File: config.mk
export PLATFORM = asap7
export DESIGN_NAME = vend_change_engine
export DESIGN_NICKNAME = d
export VERILOG_FILES = /design/src/rtl/vend_pkg.sv /design/src/rtl/vend_change_dispenser.sv /design/src/rtl/vend_change_engine.sv
export SDC_FILE = /design/constraint.sdc
export NUM_CORES = 1
export LEC_CHECK = 0
export ABC_AREA = 1
export BUFFER_PORTS_ARGS = -buffer_cell BUFx2_ASAP7_75t_R
export CAP_MARGIN = 0
export CORE_ASPECT_RATIO = 0.9
export CORE_MARGIN = 1
export CORE_UTILIZATION = 35
export CORNER = BC
export DETAILED_ROUTE_END_ITERATION = 12
export MAX_ROUTING_LAYER = M5
export PLACE_DENSITY = 0.63
export SLEW_MARGIN = 40
export SYNTH_ARGS = -nofsm -noshare
export SYNTH_HDL_FRONTEND = slang
export SYNTH_SLANG_ARGS = --single-unit
File: constraint.sdc
# times in ps, capacitances in fF
create_clock -name clk -period 1320 [get_ports clk]
set_input_delay 66 -clock clk [delete_from_list [all_inputs] [get_ports clk]]
set_output_delay 66 -clock clk [all_outputs]
set_load 3 [all_outputs]
File: src/rtl/vend_pkg.sv
// Shared definitions for the vending credit/change engine.
// Coin units, FSM state type and the greedy change-coin selector.
package vend_pkg;

    localparam int unsigned QUARTER_UNITS = 1;
    localparam int unsigned DOLLAR_UNITS  = 4;

    typedef enum logic {
        IDLE   = 1'b0,
        CHANGE = 1'b1
    } vend_state_e;

    // Largest coin that does not overshoot the remaining change.
    function automatic logic greedy_dollar(input int unsigned remaining);
        return remaining >= DOLLAR_UNITS;
    endfunction

    // Value in quarter units of one dispensed change coin.
    function automatic int unsigned coin_units(input logic is_dollar);
        return is_dollar ? DOLLAR_UNITS : QUARTER_UNITS;
    endfunction

endpackage

File: src/rtl/vend_change_dispenser.sv
// Change dispenser: holds the remaining change and runs the
// valid/ready coin handshake, one greedy coin per accepted beat.
module vend_change_dispenser
    import vend_pkg::*;
#(
    parameter int CREDIT_W = 6
) (
    input  logic                clk,
    input  logic                reset,
    input  logic                load_i,
    input  logic [CREDIT_W-1:0] load_val_i,
    input  logic                coin_ready_i,
    output logic                coin_valid_o,
    output logic                coin_dollar_o,
    output logic [CREDIT_W-1:0] remain_o,
    output logic                done_o
);

    logic [CREDIT_W-1:0] remain_q;
    logic [CREDIT_W-1:0] remain_d;
    logic [CREDIT_W-1:0] step;
    logic                valid_q;
    logic                dollar_q;

    // Remaining change after the current coin leaves; done on the last one.
    always_comb begin
        step     = CREDIT_W'(coin_units(dollar_q));
        remain_d = remain_q - step;
        done_o   = valid_q && coin_ready_i && (remain_d == '0);
    end

    // Coin type only moves on an accepted beat, so it is stable under stall.
    always_ff @(posedge clk) begin
        if (reset) begin
            remain_q <= '0;
            valid_q  <= 1'b0;
            dollar_q <= 1'b0;
        end else if (load_i) begin
            remain_q <= load_val_i;
            valid_q  <= 1'b1;
            dollar_q <= greedy_dollar(32'(load_val_i));
        end else if (valid_q && coin_ready_i) begin
            remain_q <= remain_d;
            valid_q  <= (remain_d != '0);
            dollar_q <= greedy_dollar(32'(remain_d));
        end
    end

    assign coin_valid_o  = valid_q;
    assign coin_dollar_o = dollar_q;
    assign remain_o      = remain_q;

endmodule

File: src/rtl/vend_change_engine.sv
// Credit, vend and change engine: coin intake, price check, vend pulse.
// Optional refund path enabled by defining VEND_REFUND_EN.
module vend_change_engine
    import vend_pkg::*;
#(
    parameter  int NUM_SEL    = 4,
    parameter  int CREDIT_W   = 6,
    parameter  int MAX_CREDIT = 20,
    localparam int SEL_W      = (NUM_SEL > 1) ? $clog2(NUM_SEL) : 1
) (
    input  logic                        clk,
    input  logic                        reset,
    input  logic                        quarter_in,
    input  logic                        dollar_in,
    input  logic                        sel_valid,
    input  logic [SEL_W-1:0]            sel_idx,
    input  logic [NUM_SEL*CREDIT_W-1:0] price,
    input  logic                        refund,
    input  logic                        coin_out_ready,
    output logic [CREDIT_W-1:0]         credit,
    output logic                        busy,
    output logic                        vend_valid,
    output logic [SEL_W-1:0]            vend_idx,
    output logic                        deny,
    output logic                        coin_reject,
    output logic                        coin_out_valid,
    output logic                        coin_out_dollar
);

    localparam int SUM_W = CREDIT_W + 1;

    vend_state_e         state_q;
    logic [CREDIT_W-1:0] credit_q;
    logic                vend_valid_q;
    logic [SEL_W-1:0]    vend_idx_q;
    logic                deny_q;
    logic                coin_reject_q;

    logic [SUM_W-1:0]    coin_val;
    logic [SUM_W-1:0]    sum;
    logic                coin_any;
    logic                fits;
    logic [CREDIT_W-1:0] credit_acc;
    logic [CREDIT_W-1:0] sel_price;
    logic                sel_oor;
    logic                afford;
    logic [CREDIT_W-1:0] change_val;
    logic                refund_go;
    logic                load;
    logic [CREDIT_W-1:0] load_val;

    logic                disp_done;
    logic [CREDIT_W-1:0] disp_remain;

    // Index range check only exists when the index can exceed NUM_SEL-1.
    if ((1 << SEL_W) > NUM_SEL) begin : g_oor
        assign sel_oor = 32'(sel_idx) >= 32'(NUM_SEL);
    end else begin : g_no_oor
        assign sel_oor = 1'b0;
    end

`ifdef VEND_REFUND_EN
    assign refund_go = refund && (credit_q != '0);
`else
    logic unused_refund;
    assign unused_refund = refund;
    assign refund_go     = 1'b0;
`endif

    // Price lookup by compare so an out-of-range index never slices past.
    always_comb begin
        sel_price = '0;
        for (int k = 0; k < NUM_SEL; k++) begin
            if (sel_idx == SEL_W'(k)) begin
                sel_price = price[k*CREDIT_W +: CREDIT_W];
            end
        end
    end

    // Coin acceptance and vend/refund decision against registered credit.
    always_comb begin
        coin_any   = quarter_in || dollar_in;
        coin_val   = (quarter_in ? SUM_W'(QUARTER_UNITS) : '0)
                   + (dollar_in  ? SUM_W'(DOLLAR_UNITS)  : '0);
        sum        = {1'b0, credit_q} + coin_val;
        fits       = sum <= SUM_W'(MAX_CREDIT);
        credit_acc = fits ? sum[CREDIT_W-1:0] : credit_q;
        afford     = !sel_oor && (sel_price <= credit_q);
        change_val = credit_acc - sel_price;
        load       = 1'b0;
        load_val   = '0;
        if (state_q == IDLE) begin
            if (sel_valid) begin
                load     = afford && (change_val != '0);
                load_val = change_val;
            end else begin
                load     = refund_go;
                load_val = credit_acc;
            end
        end
    end

    // Main FSM with registered pulse outputs.
    always_ff @(posedge clk) begin
        if (reset) begin
            state_q       <= IDLE;
            credit_q      <= '0;
            vend_valid_q  <= 1'b0;
            vend_idx_q    <= '0;
            deny_q        <= 1'b0;
            coin_reject_q <= 1'b0;
        end else begin
            vend_valid_q  <= 1'b0;
            deny_q        <= 1'b0;
            coin_reject_q <= 1'b0;
            unique case (state_q)
                IDLE: begin
                    coin_reject_q <= coin_any && !fits;
                    if (sel_valid && !afford) begin
                        deny_q   <= 1'b1;
                        credit_q <= credit_acc;
                    end else if (sel_valid) begin
                        vend_valid_q <= 1'b1;
                        vend_idx_q   <= sel_idx;
                        credit_q     <= '0;
                        if (load) state_q <= CHANGE;
                    end else if (load) begin
                        credit_q <= '0;
                        state_q  <= CHANGE;
                    end else begin
                        credit_q <= credit_acc;
                    end
                end
                CHANGE: begin
                    coin_reject_q <= coin_any;
                    deny_q        <= sel_valid;
                    if (disp_done) state_q <= IDLE;
                end
            endcase
        end
    end

    vend_change_dispenser #(
        .CREDIT_W (CREDIT_W)
    ) u_disp (
        .clk           (clk),
        .reset         (reset),
        .load_i        (load),
        .load_val_i    (load_val),
        .coin_ready_i  (coin_out_ready),
        .coin_valid_o  (coin_out_valid),
        .coin_dollar_o (coin_out_dollar),
        .remain_o      (disp_remain),
        .done_o        (disp_done)
    );

    assign busy        = (state_q == CHANGE);
    assign credit      = busy ? disp_remain : credit_q;
    assign vend_valid  = vend_valid_q;
    assign vend_idx    = vend_idx_q;
    assign deny        = deny_q;
    assign coin_reject = coin_reject_q;

endmodule
==> summary.txt, run 1 <==
Layout
  • Footprint of the multi-input gates: 28.01 sq um
  • Post-Route Utilization: 39.53%
  • Most frequent cells in the layout: 47 x INVx1, 45 x BUFx2, 41 x NOR2x1
  • Inserted Diodes: 0
  • Most common cell after layout, fill and taps aside: INVx1
  • Area Growth Syn to Fin: 10.48%
  • Fill cells: 559
  • Non-Filler Instances: 452
  • Nets: 417
  • Share of layout cells above drive strength 1: 28.42%
  • Storage cell area: 5.832 sq um

Clock network
  • CTS clock-pin slew for the worst setup and hold paths: 20 ps
  • Setup Buffers After CTS: 0
  • Cts repair resizes: 0
  • CTS Hold Bufs: 0
  • CTS tree: done
  • TritonCTS Buffers: 3
  • Worst-Skew Late Latency: 40 ps
  • Longest Clk Path Bufs: 2
  • Clk sinks: 20
  • H-tree Lvls: 1
  • Clock Tree Root: BUFx4

Floorplanning
  • # IOs: 47
  • DIE AREA: 154.7 sq um
  • Initial Util: 35.78%
  • Chip Width: 13.00 microns
  • Chip Height: 11.90 microns
  • Number of core rows: 36
  • Core area: 106.6 sq um

Worst setup path
  • CP Launch Type: register
  • Critical path cell sequence: INVx4 > NAND2x2 > NOR2x2 > FAx1 > INVx2 > NAND2x1 > NOR2x1 > NAND2x1 > AOI21x1 > NAND2x1 > NAND2x1 > INVx1 > FAx1 > INVx1 > XOR2x2 > NAND2x1 > AOI21x1 > NAND2x1 > OAI21x1 > NAND2x2 > OR2x2 > AOI21x1
  • Worst flop-to-flop path startpoint: credit_q[0]$_SDFFE_PP0N_
  • Worst-path maximum fanout: 13
  • Reg2Reg Depth: 22
  • Buf/Inv on CP: 4
  • Setup slack, reg-to-reg: 672 ps
  • CP Capture Type: register
  • CP Data Arrival Time: 679 ps
  • Crit-path max cell delay: 132 ps
  • Most used cell, CP: NAND2x1
  • Worst path depth: 22
  • Cell family with most CP delay: simple AND/OR/NAND/NOR gates
  • Reg2reg end: u_disp.remain_o[3]$_SDFFE_PP0P_
  • CP Class: register to register
  • CP required: 1351 ps
  • CP max-delay cell: FAx1

Timing
  • Final worst path period need: 648.5 ps
  • Worst Skew: 2.705 ps
  • Slew Limit Fails: 0
  • Final TNS setup: 0 ps
  • Final setup viols: 0
  • Worst Tran Pin Value: 182.9 ps
  • RSZ-0062 raised after global routing: false
  • Relative slew slack: 42.85%
  • Final Cycle Share: 49.13%
  • Max Freq: 1.542 GHz
  • Hold Violations, Final: 0

Global route
  • Grt ovf: 0
  • Number of global-route vias before repair: 2733
  • Largest net degree at the start of global routing: 17
  • Global-route wire length before repair: 1266 microns
  • Gr usage total: 8.347%

Yosys
  • Syn Nets: 385
  • Ys flop type: DFFHQNx1
  • Avg Cell Area, Syn: 0.1092 sq um
  • Mapped Cells: 349
  • Yosys cell types: 33
  • Synth async-reset ratio: 0%
  • Synth Cell Area: 38.13 sq um
  • Synth warn: 1
  • Synth Register Bits: 20
  • Seq/Total Area, Yosys: 15.30%

Route
  • WL M3: 349 microns
  • Initial DRT Pass Iterations: 3
  • Via-per-instance ratio: 6.334
  • Detailed-routed wire length on M4: 58 microns
  • Via count: 2863
  • Wire length per cell: 1.732 microns
  • DRT Wirelength: 783 microns
  • Top layer in use: M5
  • WL M2: 356 microns
  • Routed Antenna Nets: 0
  • DRT iter0 DRCs: 27
  • Drt drc: 0

Flow run
  • Max-Cap Viols: 0

Place
  • Final HPWL DP: 657.9 microns
  • GP Congestion: 0.5995
  • Inst Count DP: 448
  • PortBufs: 45

Power and ir drop
  • P_leak: 26.14 nW
  • Pwr/cell area: 5282 mW/mm^2
  • Peak VDD IR: 1645 uV

Worst hold path
  • Worst Min Path Start: reset
  • Hold path depth: 2
  • Hold EP: u_disp.remain_o[2]$_SDFFE_PP0P_
  • Hold/Removal Path Class: primary input to register

Outcome
  • Status: finished clean
==> sequential cells by signal, summed over array words and instances, names as in the netlist <==
signal / flops
u_disp.remain_o: 6
busy: 1
coin_reject: 1
deny: 1
vend_idx: 2
u_disp.coin_valid_o: 1
u_disp.coin_dollar_o: 1
vend_valid: 1
credit_q: 6
==> how the worst max path moves through the flow <==
stage	from	end
after CTS	credit_q[0]$_SDFFE_PP0N_	u_disp.remain_o[3]$_SDFFE_PP0P_
after global placement	quarter_in	u_disp.remain_o[3]$_SDFFE_PP0P_
after detailed placement	quarter_in	u_disp.remain_o[3]$_SDFFE_PP0P_
after floorplan	quarter_in	u_disp.remain_o[2]$_SDFFE_PP0P_
after global routing	credit_q[0]$_SDFFE_PP0N_	u_disp.remain_o[3]$_SDFFE_PP0P_
final	credit_q[0]$_SDFFE_PP0N_	u_disp.remain_o[3]$_SDFFE_PP0P_
==> logic make-up (layout without fill, tap and decap cells) <==
group                      count (synthesis)  count (layout)  share of synthesized area (%)
DFF                                       20              20                          15.30
buffers and inverters                     72             103                          11.24
and+or+nand+nor                          124             124                          31.43
xor gates and xnor gates                  13              13                          5.545
AOI/OAI and AO/OA                        116             116                          34.53
adders and majority gates                  4               4                          1.950
==> report_power, final <==
| group | leakage, nW | switching [mW] | internal [mW] |
|---|---|---|---|
| combinational | 22.6 | 0.101 | 0.0683 |
| sequential | 3.28 | 0.00818 | 0.0304 |
| clock | 0.277 | 0.00854 | 0.00590 |
| total | 26.1 | 0.118 | 0.105 |
==> metrics by stage <==
step | setup WS, ps | total power [mW] | area, sq um | hold WS, ps
finish | 671.5 | 0.2225 | 42.12 | 39.04
global route | 648.6 | 0.2313 | 42.12 | 39.53
CTS | 674.6 | 0.2228 | 42.12 | 39.43
detailed placement | 658.9 | 0.2088 | 41.74 | 45.44
global placement | 670.4 | 0.2074 | 41.74 | 45.35
floorplan | 838.2 | 0.1946 | 38.13 | 44.37
==> metal layers <==
| layer | global-route usage, % | vias to the layer above |
|---|---|---|
| M1 | - | 1179 |
| M2 | 16.63 | 1545 |
| M3 | 12.01 | 127 |
| M4 | 1.541 | 12 |
| M5 | 0.9831 | 0 |
| M6 | - | 0 |
| M7 | - | - |
==> layout make-up <==
cell class              count  area share [%]
clock inverters             1          0.1731
repair buffers             45           7.788
flip-flops and latches     20           13.85
well taps                  72           4.984
multi-input cells         257           66.49
inverters                  54           5.988
clock buffers               3          0.7269
==> synth_stat cells (8+ instances only) <==
library cell | n | area, sq um
AOI21x1 | 40 | 4.666
BUFx2 | 11 | 0.8019
NOR2x1 | 41 | 3.587
AO21x1 | 18 | 1.575
NAND2x2 | 8 | 1.166
XOR2x2 | 10 | 1.604
INVx1 | 47 | 2.056
NAND2x1 | 39 | 3.412
OAI21x1 | 35 | 4.082
DFFHQNx1 | 20 | 5.832
AND2x2 | 13 | 1.137
==> worst reg2reg max path: cells and delay by family (launching register included) <==
family,cells,stage delay [ps]
compound gates,4,110
xor+xnor,1,32
fa+ha+maj,2,160
buf+inv,4,94
flops,1,60
simple gates,11,184
No activity file was read; power rests on OpenSTA's default activity.
==> run 2, diff against run 1 <==
==> constraint.sdc (replaced) <==
# times in ps, capacitances in fF
create_clock -name clk -period 635 [get_ports clk]
set_input_delay 31.75 -clock clk [delete_from_list [all_inputs] [get_ports clk]]
set_output_delay 31.75 -clock clk [all_outputs]
set_load 3 [all_outputs]
==> run 2 against run 1 <==
Sequential cell count unchanged. Routed wire length decreased by 1.0%. Critical path depth increased by 2. Via count decreased by 2.0%.
==> summary.txt, run 2 (synthesis results as in run 1) <==
Timing
  • Final Cycle Share: 94.44% (was 49.13%)
  • Worst Skew: 2.243 ps (was 2.705 ps)
  • Relative slew slack: 45.72% (was 42.85%)
  • Hold Violations, Final: 0 (unchanged)
  • Slew Limit Fails: 0 (unchanged)
  • Final worst path period need: 599.7 ps (was 648.5 ps)
  • RSZ-0062 raised after global routing: false (unchanged)
  • Final setup viols: 0 (unchanged)
  • Worst Tran Pin Value: 173.7 ps (was 182.9 ps)
  • Max Freq: 1.668 GHz (was 1.542 GHz)
  • Final TNS setup: 0 ps (unchanged)

Layout
  • Fill cells: 553 (was 559)
  • Most common cell after layout, fill and taps aside: INVx1 (unchanged)
  • Share of layout cells above drive strength 1: 28.61% (was 28.42%)
  • Area Growth Syn to Fin: 10.71% (was 10.48%)
  • Inserted Diodes: 0 (unchanged)
  • Most frequent cells in the layout: 47 x INVx1, 45 x BUFx2, 41 x NOR2x1 (unchanged)
  • Nets: 418 (was 417)

Clock network
  • TritonCTS Buffers: 3 (unchanged)
  • Longest Clk Path Bufs: 2 (unchanged)
  • CTS tree: done (unchanged)
  • H-tree Lvls: 1 (unchanged)
  • Clk sinks: 20 (unchanged)
  • Clock Tree Root: BUFx4 (unchanged)
  • Worst-Skew Late Latency: 41 ps (was 40 ps)
  • CTS Hold Bufs: 0 (unchanged)
  • CTS clock-pin slew for the worst setup and hold paths: 20 ps (about the same)
  • Setup Buffers After CTS: 0 (unchanged)
  • Cts repair resizes: 0 (unchanged)

Global route
  • GR peak layer: M2 (unchanged)
  • M4 usage: 1.907% (was 1.541%)
  • Largest net degree at the start of global routing: 17 (unchanged)
  • Number of global-route vias before repair: 2727 (was 2733)
  • Gr usage total: 8.356% (was 8.347%)
  • GR Layer Usage M3: 11.85% (was 12.01%)
  • Global-route wire length before repair: 1271 microns (was 1266 microns)
  • M2 Usage GRT: 16.58% (was 16.63%)
  • Grt ovf: 0 (unchanged)

Power and ir drop
  • Pwr/cell area: 10950 mW/mm^2 (was 5282 mW/mm^2)
  • Peak VDD IR: 2771 uV (was 1645 uV)
  • P_leak: 26.29 nW (was 26.14 nW)
  • Gate power share: 76.0% (was 76.1%)
  • Seq pwr share: 17.4% (about the same)
  • Clk pwr share: 6.6% (was 6.5%)
  • Switching part of the total power: 52.96% (was 52.95%)
  • Pwr Total: 0.4622 mW (was 0.2225 mW)
  • Internal power: 0.2174 mW (was 0.1047 mW)
  • Sw Pwr: 0.2448 mW (was 0.1178 mW)

Place
  • GP Congestion: 0.6059 (was 0.5995)
  • PortBufs: 45 (unchanged)
  • Final HPWL DP: 660.9 microns (was 657.9 microns)

Floorplanning
  • DIE AREA: 154.7 sq um (unchanged)
  • Chip Height: 11.90 microns (unchanged)
  • Number of core rows: 36 (unchanged)
  • Chip Width: 13.00 microns (unchanged)
  • # IOs: 47 (unchanged)
  • Core area: 106.6 sq um (unchanged)
  • Initial Util: 35.78% (unchanged)

Route
  • Wire length per cell: 1.711 microns (was 1.732 microns)
  • Drt drc: 0 (unchanged)
  • Via count: 2807 (was 2863)
  • DRT Wirelength: 775 microns (was 783 microns)
  • Via-per-instance ratio: 6.196 (was 6.334)
  • Initial DRT Pass Iterations: 4 (was 3)
  • Routed Antenna Nets: 0 (unchanged)
  • DRT iter0 DRCs: 31 (was 27)

Worst setup path
  • Worst-path maximum fanout: 12 (was 13)
  • CP max-delay cell: FAx1 (unchanged)
  • CP Capture Type: register (unchanged)
  • Most used cell, CP: NAND2x1 (unchanged)
  • CP required: 669 ps (was 1351 ps)
  • Crit-path max cell delay: 128 ps (was 132 ps)
  • CP Class: register to register (unchanged)
  • CP Data Arrival Time: 633 ps (was 679 ps)
  • Critical path cell sequence: INVx4 > NAND2x2 > NOR2x2 > FAx1 > INVx2 > NAND2x1 > NOR2x1 > NAND2x1 > AOI21x1 > NAND2x1 > NAND2x1 > INVx1 > FAx1 > INVx1 > AOI21x1 > OAI21x1 > NOR2x1 > NOR2x1 > NAND2x1 > OAI21x1 > BUFx3 > NAND2x1 > OAI21x1 > AOI21x1 (was INVx4 > NAND2x2 > NOR2x2 > FAx1 > INVx2 > NAND2x1 > NOR2x1 > NAND2x1 > AOI21x1 > NAND2x1 > NAND2x1 > INVx1 > FAx1 > INVx1 > XOR2x2 > NAND2x1 > AOI21x1 > NAND2x1 > OAI21x1 > NAND2x2 > OR2x2 > AOI21x1)
  • CP Launch Type: register (unchanged)

Flow run
  • Max-Cap Viols: 0 (unchanged)

Worst hold path
  • Hold/Removal Path Class: primary input to register (unchanged)

Outcome
  • Status: finished clean (unchanged)
[run 2: area by class of cell]
type	instances	area [sq um]	share of cell area (%)
repair buffers	46	3.368	7.979
well taps	72	2.100	4.974
multi-input cells	257	28.01	66.36
clock inverters	1	0.07290	0.1727
inverters	54	2.522	5.976
flip-flops and latches	20	5.832	13.82
clock buffers	3	0.3062	0.7254
[run 2: power groups by stage]
stage	Clock, mW	Sequential, mW	Combinational (mW)
after global placement	0	0.0822	0.349
final	0.0307	0.0803	0.351
after CTS	0.0305	0.0804	0.352
after global routing	0.0319	0.0812	0.367
after floorplan	0	0.0736	0.331
after detailed placement	0	0.0825	0.351
[run 2: path summary, 6_finish.rpt]
path	from	end	slack, ps	cells after the start
setup / recovery	credit_q[0]$_SDFFE_PP0N_	u_disp.remain_o[0]$_SDFFE_PP0P_	35	24
hold / removal	reset	u_disp.remain_o[2]$_SDFFE_PP0P_	5	2
setup reg to reg	credit_q[0]$_SDFFE_PP0N_	u_disp.remain_o[0]$_SDFFE_PP0P_	35	24
hold reg to reg	u_disp.coin_valid_o$_SDFFE_PP0P_	u_disp.coin_valid_o$_SDFFE_PP0P_	47	2
[run 2: per-stage QoR]
step | setup WS [ps] | hold WS, ps | util [%] | cells | cell area (sq um)
final | 35.32 | 4.626 | 39.61 | 453 | 42.21
after global routing | 12.14 | 5.219 | 39.61 | 453 | 42.21
after CTS | 35.55 | 5.276 | 39.61 | 453 | 42.21
after detailed placement | 34.84 | 45.91 | 39.26 | 449 | 41.83
after global placement | 44.57 | 45.38 | 39.26 | 449 | 41.83
after floorplan | 162.4 | 41.41 | - | 349 | 38.13
[run 2: worst max-delay path: cells and delay by family (launching register included)]
kind	cells	cell delay (ps)
and+or+nand+nor	11	152
DFF	1	60
AOI/OAI and AO/OA	6	97
adders and majority gates	2	154
buffers and inverters	5	120
[run 2: per-layer routing]
layer,share of wire [%],wire length [microns],up-vias
M3,43,337,143
M6,0,0,0
M7,0,0,-
M4,8.8,68,16
M5,2.3,18,0
M1,-,-,1181
M2,45,351,1467
==> run 3, diff against run 2 <==
--- a/config.mk
+++ b/config.mk
@@ -10,11 +10,11 @@
 export CAP_MARGIN = 0
 export CORE_ASPECT_RATIO = 0.9
 export CORE_MARGIN = 1
-export CORE_UTILIZATION = 35
+export CORE_UTILIZATION = 44
 export CORNER = BC
 export DETAILED_ROUTE_END_ITERATION = 12
 export MAX_ROUTING_LAYER = M5
-export PLACE_DENSITY = 0.63
+export PLACE_DENSITY = 0.74
 export SLEW_MARGIN = 40
 export SYNTH_ARGS = -nofsm -noshare
 export SYNTH_HDL_FRONTEND = slang
==> constraint.sdc (replaced) <==
# times in ps, capacitances in fF
create_clock -name clk -period 635 [get_ports clk]
set_input_delay 95.25 -clock clk [delete_from_list [all_inputs] [get_ports clk]]
set_output_delay 95.25 -clock clk [all_outputs]
set_load 3 [all_outputs]
==> run 3 against run 2 <==
Cell count shrank 1.3%. Worst hold slack improved by 43 ps. Clock skew grew 0.71 ps. Routed wire length down 1.3%. Utilization rose by 10 points. First-iteration DRC count increased by 26%. Non-clock buffer count grew 2. Critical path depth stayed put. Sequential power about the same. Die area shrank 17%. Largest power group unchanged. Highest routed layer unchanged.
==> summary.txt, run 3 (synthesis results as in run 1) <==
Floorplanning
  • Chip Height: 10.83 microns (was 11.90 microns)
  • Number of core rows: 32 (was 36)
  • DIE AREA: 127.9 sq um (was 154.7 sq um)
  • Core area: 84.45 sq um (was 106.6 sq um)
  • Initial Util: 45.15% (was 35.78%)
  • Chip Width: 11.81 microns (was 13.00 microns)
  • # IOs: 47 (unchanged)

Place
  • GP Congestion: 0.6224 (was 0.6059)
  • PortBufs: 45 (unchanged)
  • Inst Count DP: 443 (was 449)
  • Final HPWL DP: 644.6 microns (was 660.9 microns)
  • Placed Area: 41.77 sq um (was 41.83 sq um)

Worst setup path
  • CP Class: primary input to register (was register to register)
  • Critical path cell sequence: BUFx2 > NAND2x2 > NOR2x2 > FAx1 > INVx2 > NAND2x1 > NOR2x1 > NAND2x1 > AOI21x1 > NAND2x1 > NAND2x1 > INVx1 > FAx1 > INVx1 > AOI21x1 > OAI21x1 > NOR2x1 > NOR2x1 > NAND2x1 > OAI21x1 > BUFx3 > NAND2x1 > OAI21x1 > AOI21x1 (was INVx4 > NAND2x2 > NOR2x2 > FAx1 > INVx2 > NAND2x1 > NOR2x1 > NAND2x1 > AOI21x1 > NAND2x1 > NAND2x1 > INVx1 > FAx1 > INVx1 > AOI21x1 > OAI21x1 > NOR2x1 > NOR2x1 > NAND2x1 > OAI21x1 > BUFx3 > NAND2x1 > OAI21x1 > AOI21x1)
  • Reg2reg end: u_disp.remain_o[0]$_SDFFE_PP0P_ (unchanged)
  • Worst-path maximum fanout: 12 (unchanged)
  • CP Data Arrival Time: 556 ps (was 633 ps)
  • CP Capture Type: register (unchanged)
  • Reg2Reg Depth: 24 (unchanged)
  • Crit-path max cell delay: 72 ps (was 128 ps)
  • Worst flop-to-flop path startpoint: credit_q[0]$_SDFFE_PP0N_ (unchanged)
  • CP Launch Type: primary input (was register)
  • CP max-delay cell: FAx1 (unchanged)
  • CP required: 661 ps (was 669 ps)
  • Most used cell, CP: NAND2x1 (unchanged)
  • Setup slack, reg-to-reg: 108 ps (was 35 ps)

Timing
  • Final hold slack: 48.06 ps (was 4.626 ps)
  • Max Freq: 1.890 GHz (was 1.668 GHz)
  • Final setup viols: 0 (unchanged)
  • RSZ-0062 raised after global routing: false (unchanged)
  • Final TNS setup: 0 ps (unchanged)
  • Worst Skew: 2.952 ps (was 2.243 ps)
  • Final worst path period need: 529.1 ps (was 599.7 ps)
  • Worst Tran Pin Value: 105.8 ps (was 173.7 ps)
  • Relative slew slack: 66.94% (was 45.72%)
  • Hold Violations, Final: 0 (unchanged)
  • Final Cycle Share: 83.32% (was 94.44%)
  • Slew Limit Fails: 0 (unchanged)

Clock network
  • CTS clock-pin slew for the worst setup and hold paths: 30 ps (was 20 ps)
  • TritonCTS Buffers: 3 (unchanged)
  • CTS tree: done (unchanged)
  • Longest Clk Path Bufs: 2 (unchanged)
  • Cts repair resizes: 0 (unchanged)
  • Setup Buffers After CTS: 0 (unchanged)
  • H-tree Lvls: 1 (unchanged)
  • Clk sinks: 20 (unchanged)
  • Worst-Skew Late Latency: 37 ps (was 41 ps)
  • CTS Hold Bufs: 0 (unchanged)
  • Clock Tree Root: BUFx2 (was BUFx4)

Worst hold path
  • Hold path depth: 2 (unchanged)
  • Hold/Removal Path Class: register to register (was primary input to register)
  • Hold EP: u_disp.coin_valid_o$_SDFFE_PP0P_ (was u_disp.remain_o[2]$_SDFFE_PP0P_)
  • Worst Min Path Start: u_disp.coin_valid_o$_SDFFE_PP0P_ (was reset)

Layout
  • Most common cell after layout, fill and taps aside: BUFx2 (was INVx1)
  • Nets: 420 (was 418)
  • Post-Route Utilization: 49.81% (was 39.61%)
  • Area Growth Syn to Fin: 10.32% (was 10.71%)
  • Final Cell Area: 42.06 sq um (was 42.21 sq um)
  • Most frequent cells in the layout: 48 x BUFx2, 47 x INVx1, 41 x NOR2x1 (was 47 x INVx1, 45 x BUFx2, 41 x NOR2x1)
  • Non-Filler Instances: 447 (was 453)
  • Share of layout cells above drive strength 1: 28.98% (was 28.61%)
  • Inserted Diodes: 0 (unchanged)

Power and ir drop
  • P_leak: 26.36 nW (was 26.29 nW)
  • Pwr/cell area: 10850 mW/mm^2 (was 10950 mW/mm^2)
  • Peak VDD IR: 2788 uV (was 2771 uV)

Route
  • Drt drc: 0 (unchanged)
  • DRT iter0 DRCs: 39 (was 31)
  • Routed Antenna Nets: 0 (unchanged)
  • Via-per-instance ratio: 6.447 (was 6.196)
  • Initial DRT Pass Iterations: 3 (was 4)
  • Wire length per cell: 1.711 microns (about the same)
  • DRT Wirelength: 765 microns (was 775 microns)
  • Via count: 2882 (was 2807)

Global route
  • M4 usage: 1.899% (was 1.907%)
  • Number of global-route vias before repair: 2805 (was 2727)
  • Gr usage total: 9.803% (was 8.356%)
  • Grt ovf: 0 (unchanged)
  • Largest net degree at the start of global routing: 17 (unchanged)
  • GR peak layer: M2 (unchanged)
  • Global-route wire length before repair: 1273 microns (was 1271 microns)
  • M2 Usage GRT: 19.23% (was 16.58%)
  • GR Layer Usage M3: 14.01% (was 11.85%)

Flow run
  • Max-Cap Viols: 0 (unchanged)

Outcome
  • Status: finished clean (unchanged)
-- run 3: cell types whose count changed in the layout (fill, tap and decap cells not counted), sizes merged --
cell	previous run	this run
BUF	49	51
-- run 3: through the flow --
| stage | power (mW) | setup WS (ps) |
|---|---|---|
| 4_1_cts | 0.4563 | 108.0 |
| 3_5_place_dp | 0.4327 | 67.60 |
| 2_1_floorplan | 0.4045 | 123.9 |
| 3_3_place_gp | 0.4295 | 75.82 |
| 6_report | 0.4564 | 105.9 |
| 5_1_grt | 0.4733 | 85.35 |
-- run 3: cell type report --
cell class,count,area [sq um]
clock buffers,3,0.2187
flip-flops and latches,20,5.832
well taps,64,1.866
multi-input cells,257,28.01
inverters,54,2.522
clock inverters,1,0.07290
fillers,480,42.38
repair buffers,48,3.543
-- run 3: layer usage --
| layer | wire length (microns) | up-vias |
|---|---|---|
| M2 | 333 | 1540 |
| M1 | - | 1186 |
| M5 | 15 | 0 |
| M3 | 346 | 141 |
| M4 | 70 | 15 |
| M7 | 0 | - |
| M6 | 0 | 0 |
-- run 3: critical path: cells and delay by family --
kind,cells,cell delay [ps]
fa+ha+maj,2,97
compound gates,6,99
simple gates,11,151
buf+inv,5,105
-- run 3: power breakdown --
part | switching [mW] | total, mW | internal (mW)
clock | 0.0175 | 0.0249 | 0.00740
sequential | 0.0173 | 0.0805 | 0.0633
combinational | 0.210 | 0.351 | 0.141
-- run 3: worst max-delay path by stage --
| stage | startpoint | end |
|---|---|---|
| floorplan | quarter_in | u_disp.remain_o[2]$_SDFFE_PP0P_ |
| global placement | quarter_in | u_disp.remain_o[0]$_SDFFE_PP0P_ |
| detailed placement | quarter_in | u_disp.remain_o[0]$_SDFFE_PP0P_ |
| CTS | quarter_in | u_disp.remain_o[0]$_SDFFE_PP0P_ |
| global route | credit_q[0]$_SDFFE_PP0N_ | u_disp.remain_o[0]$_SDFFE_PP0P_ |
| finish | quarter_in | u_disp.remain_o[0]$_SDFFE_PP0P_ |
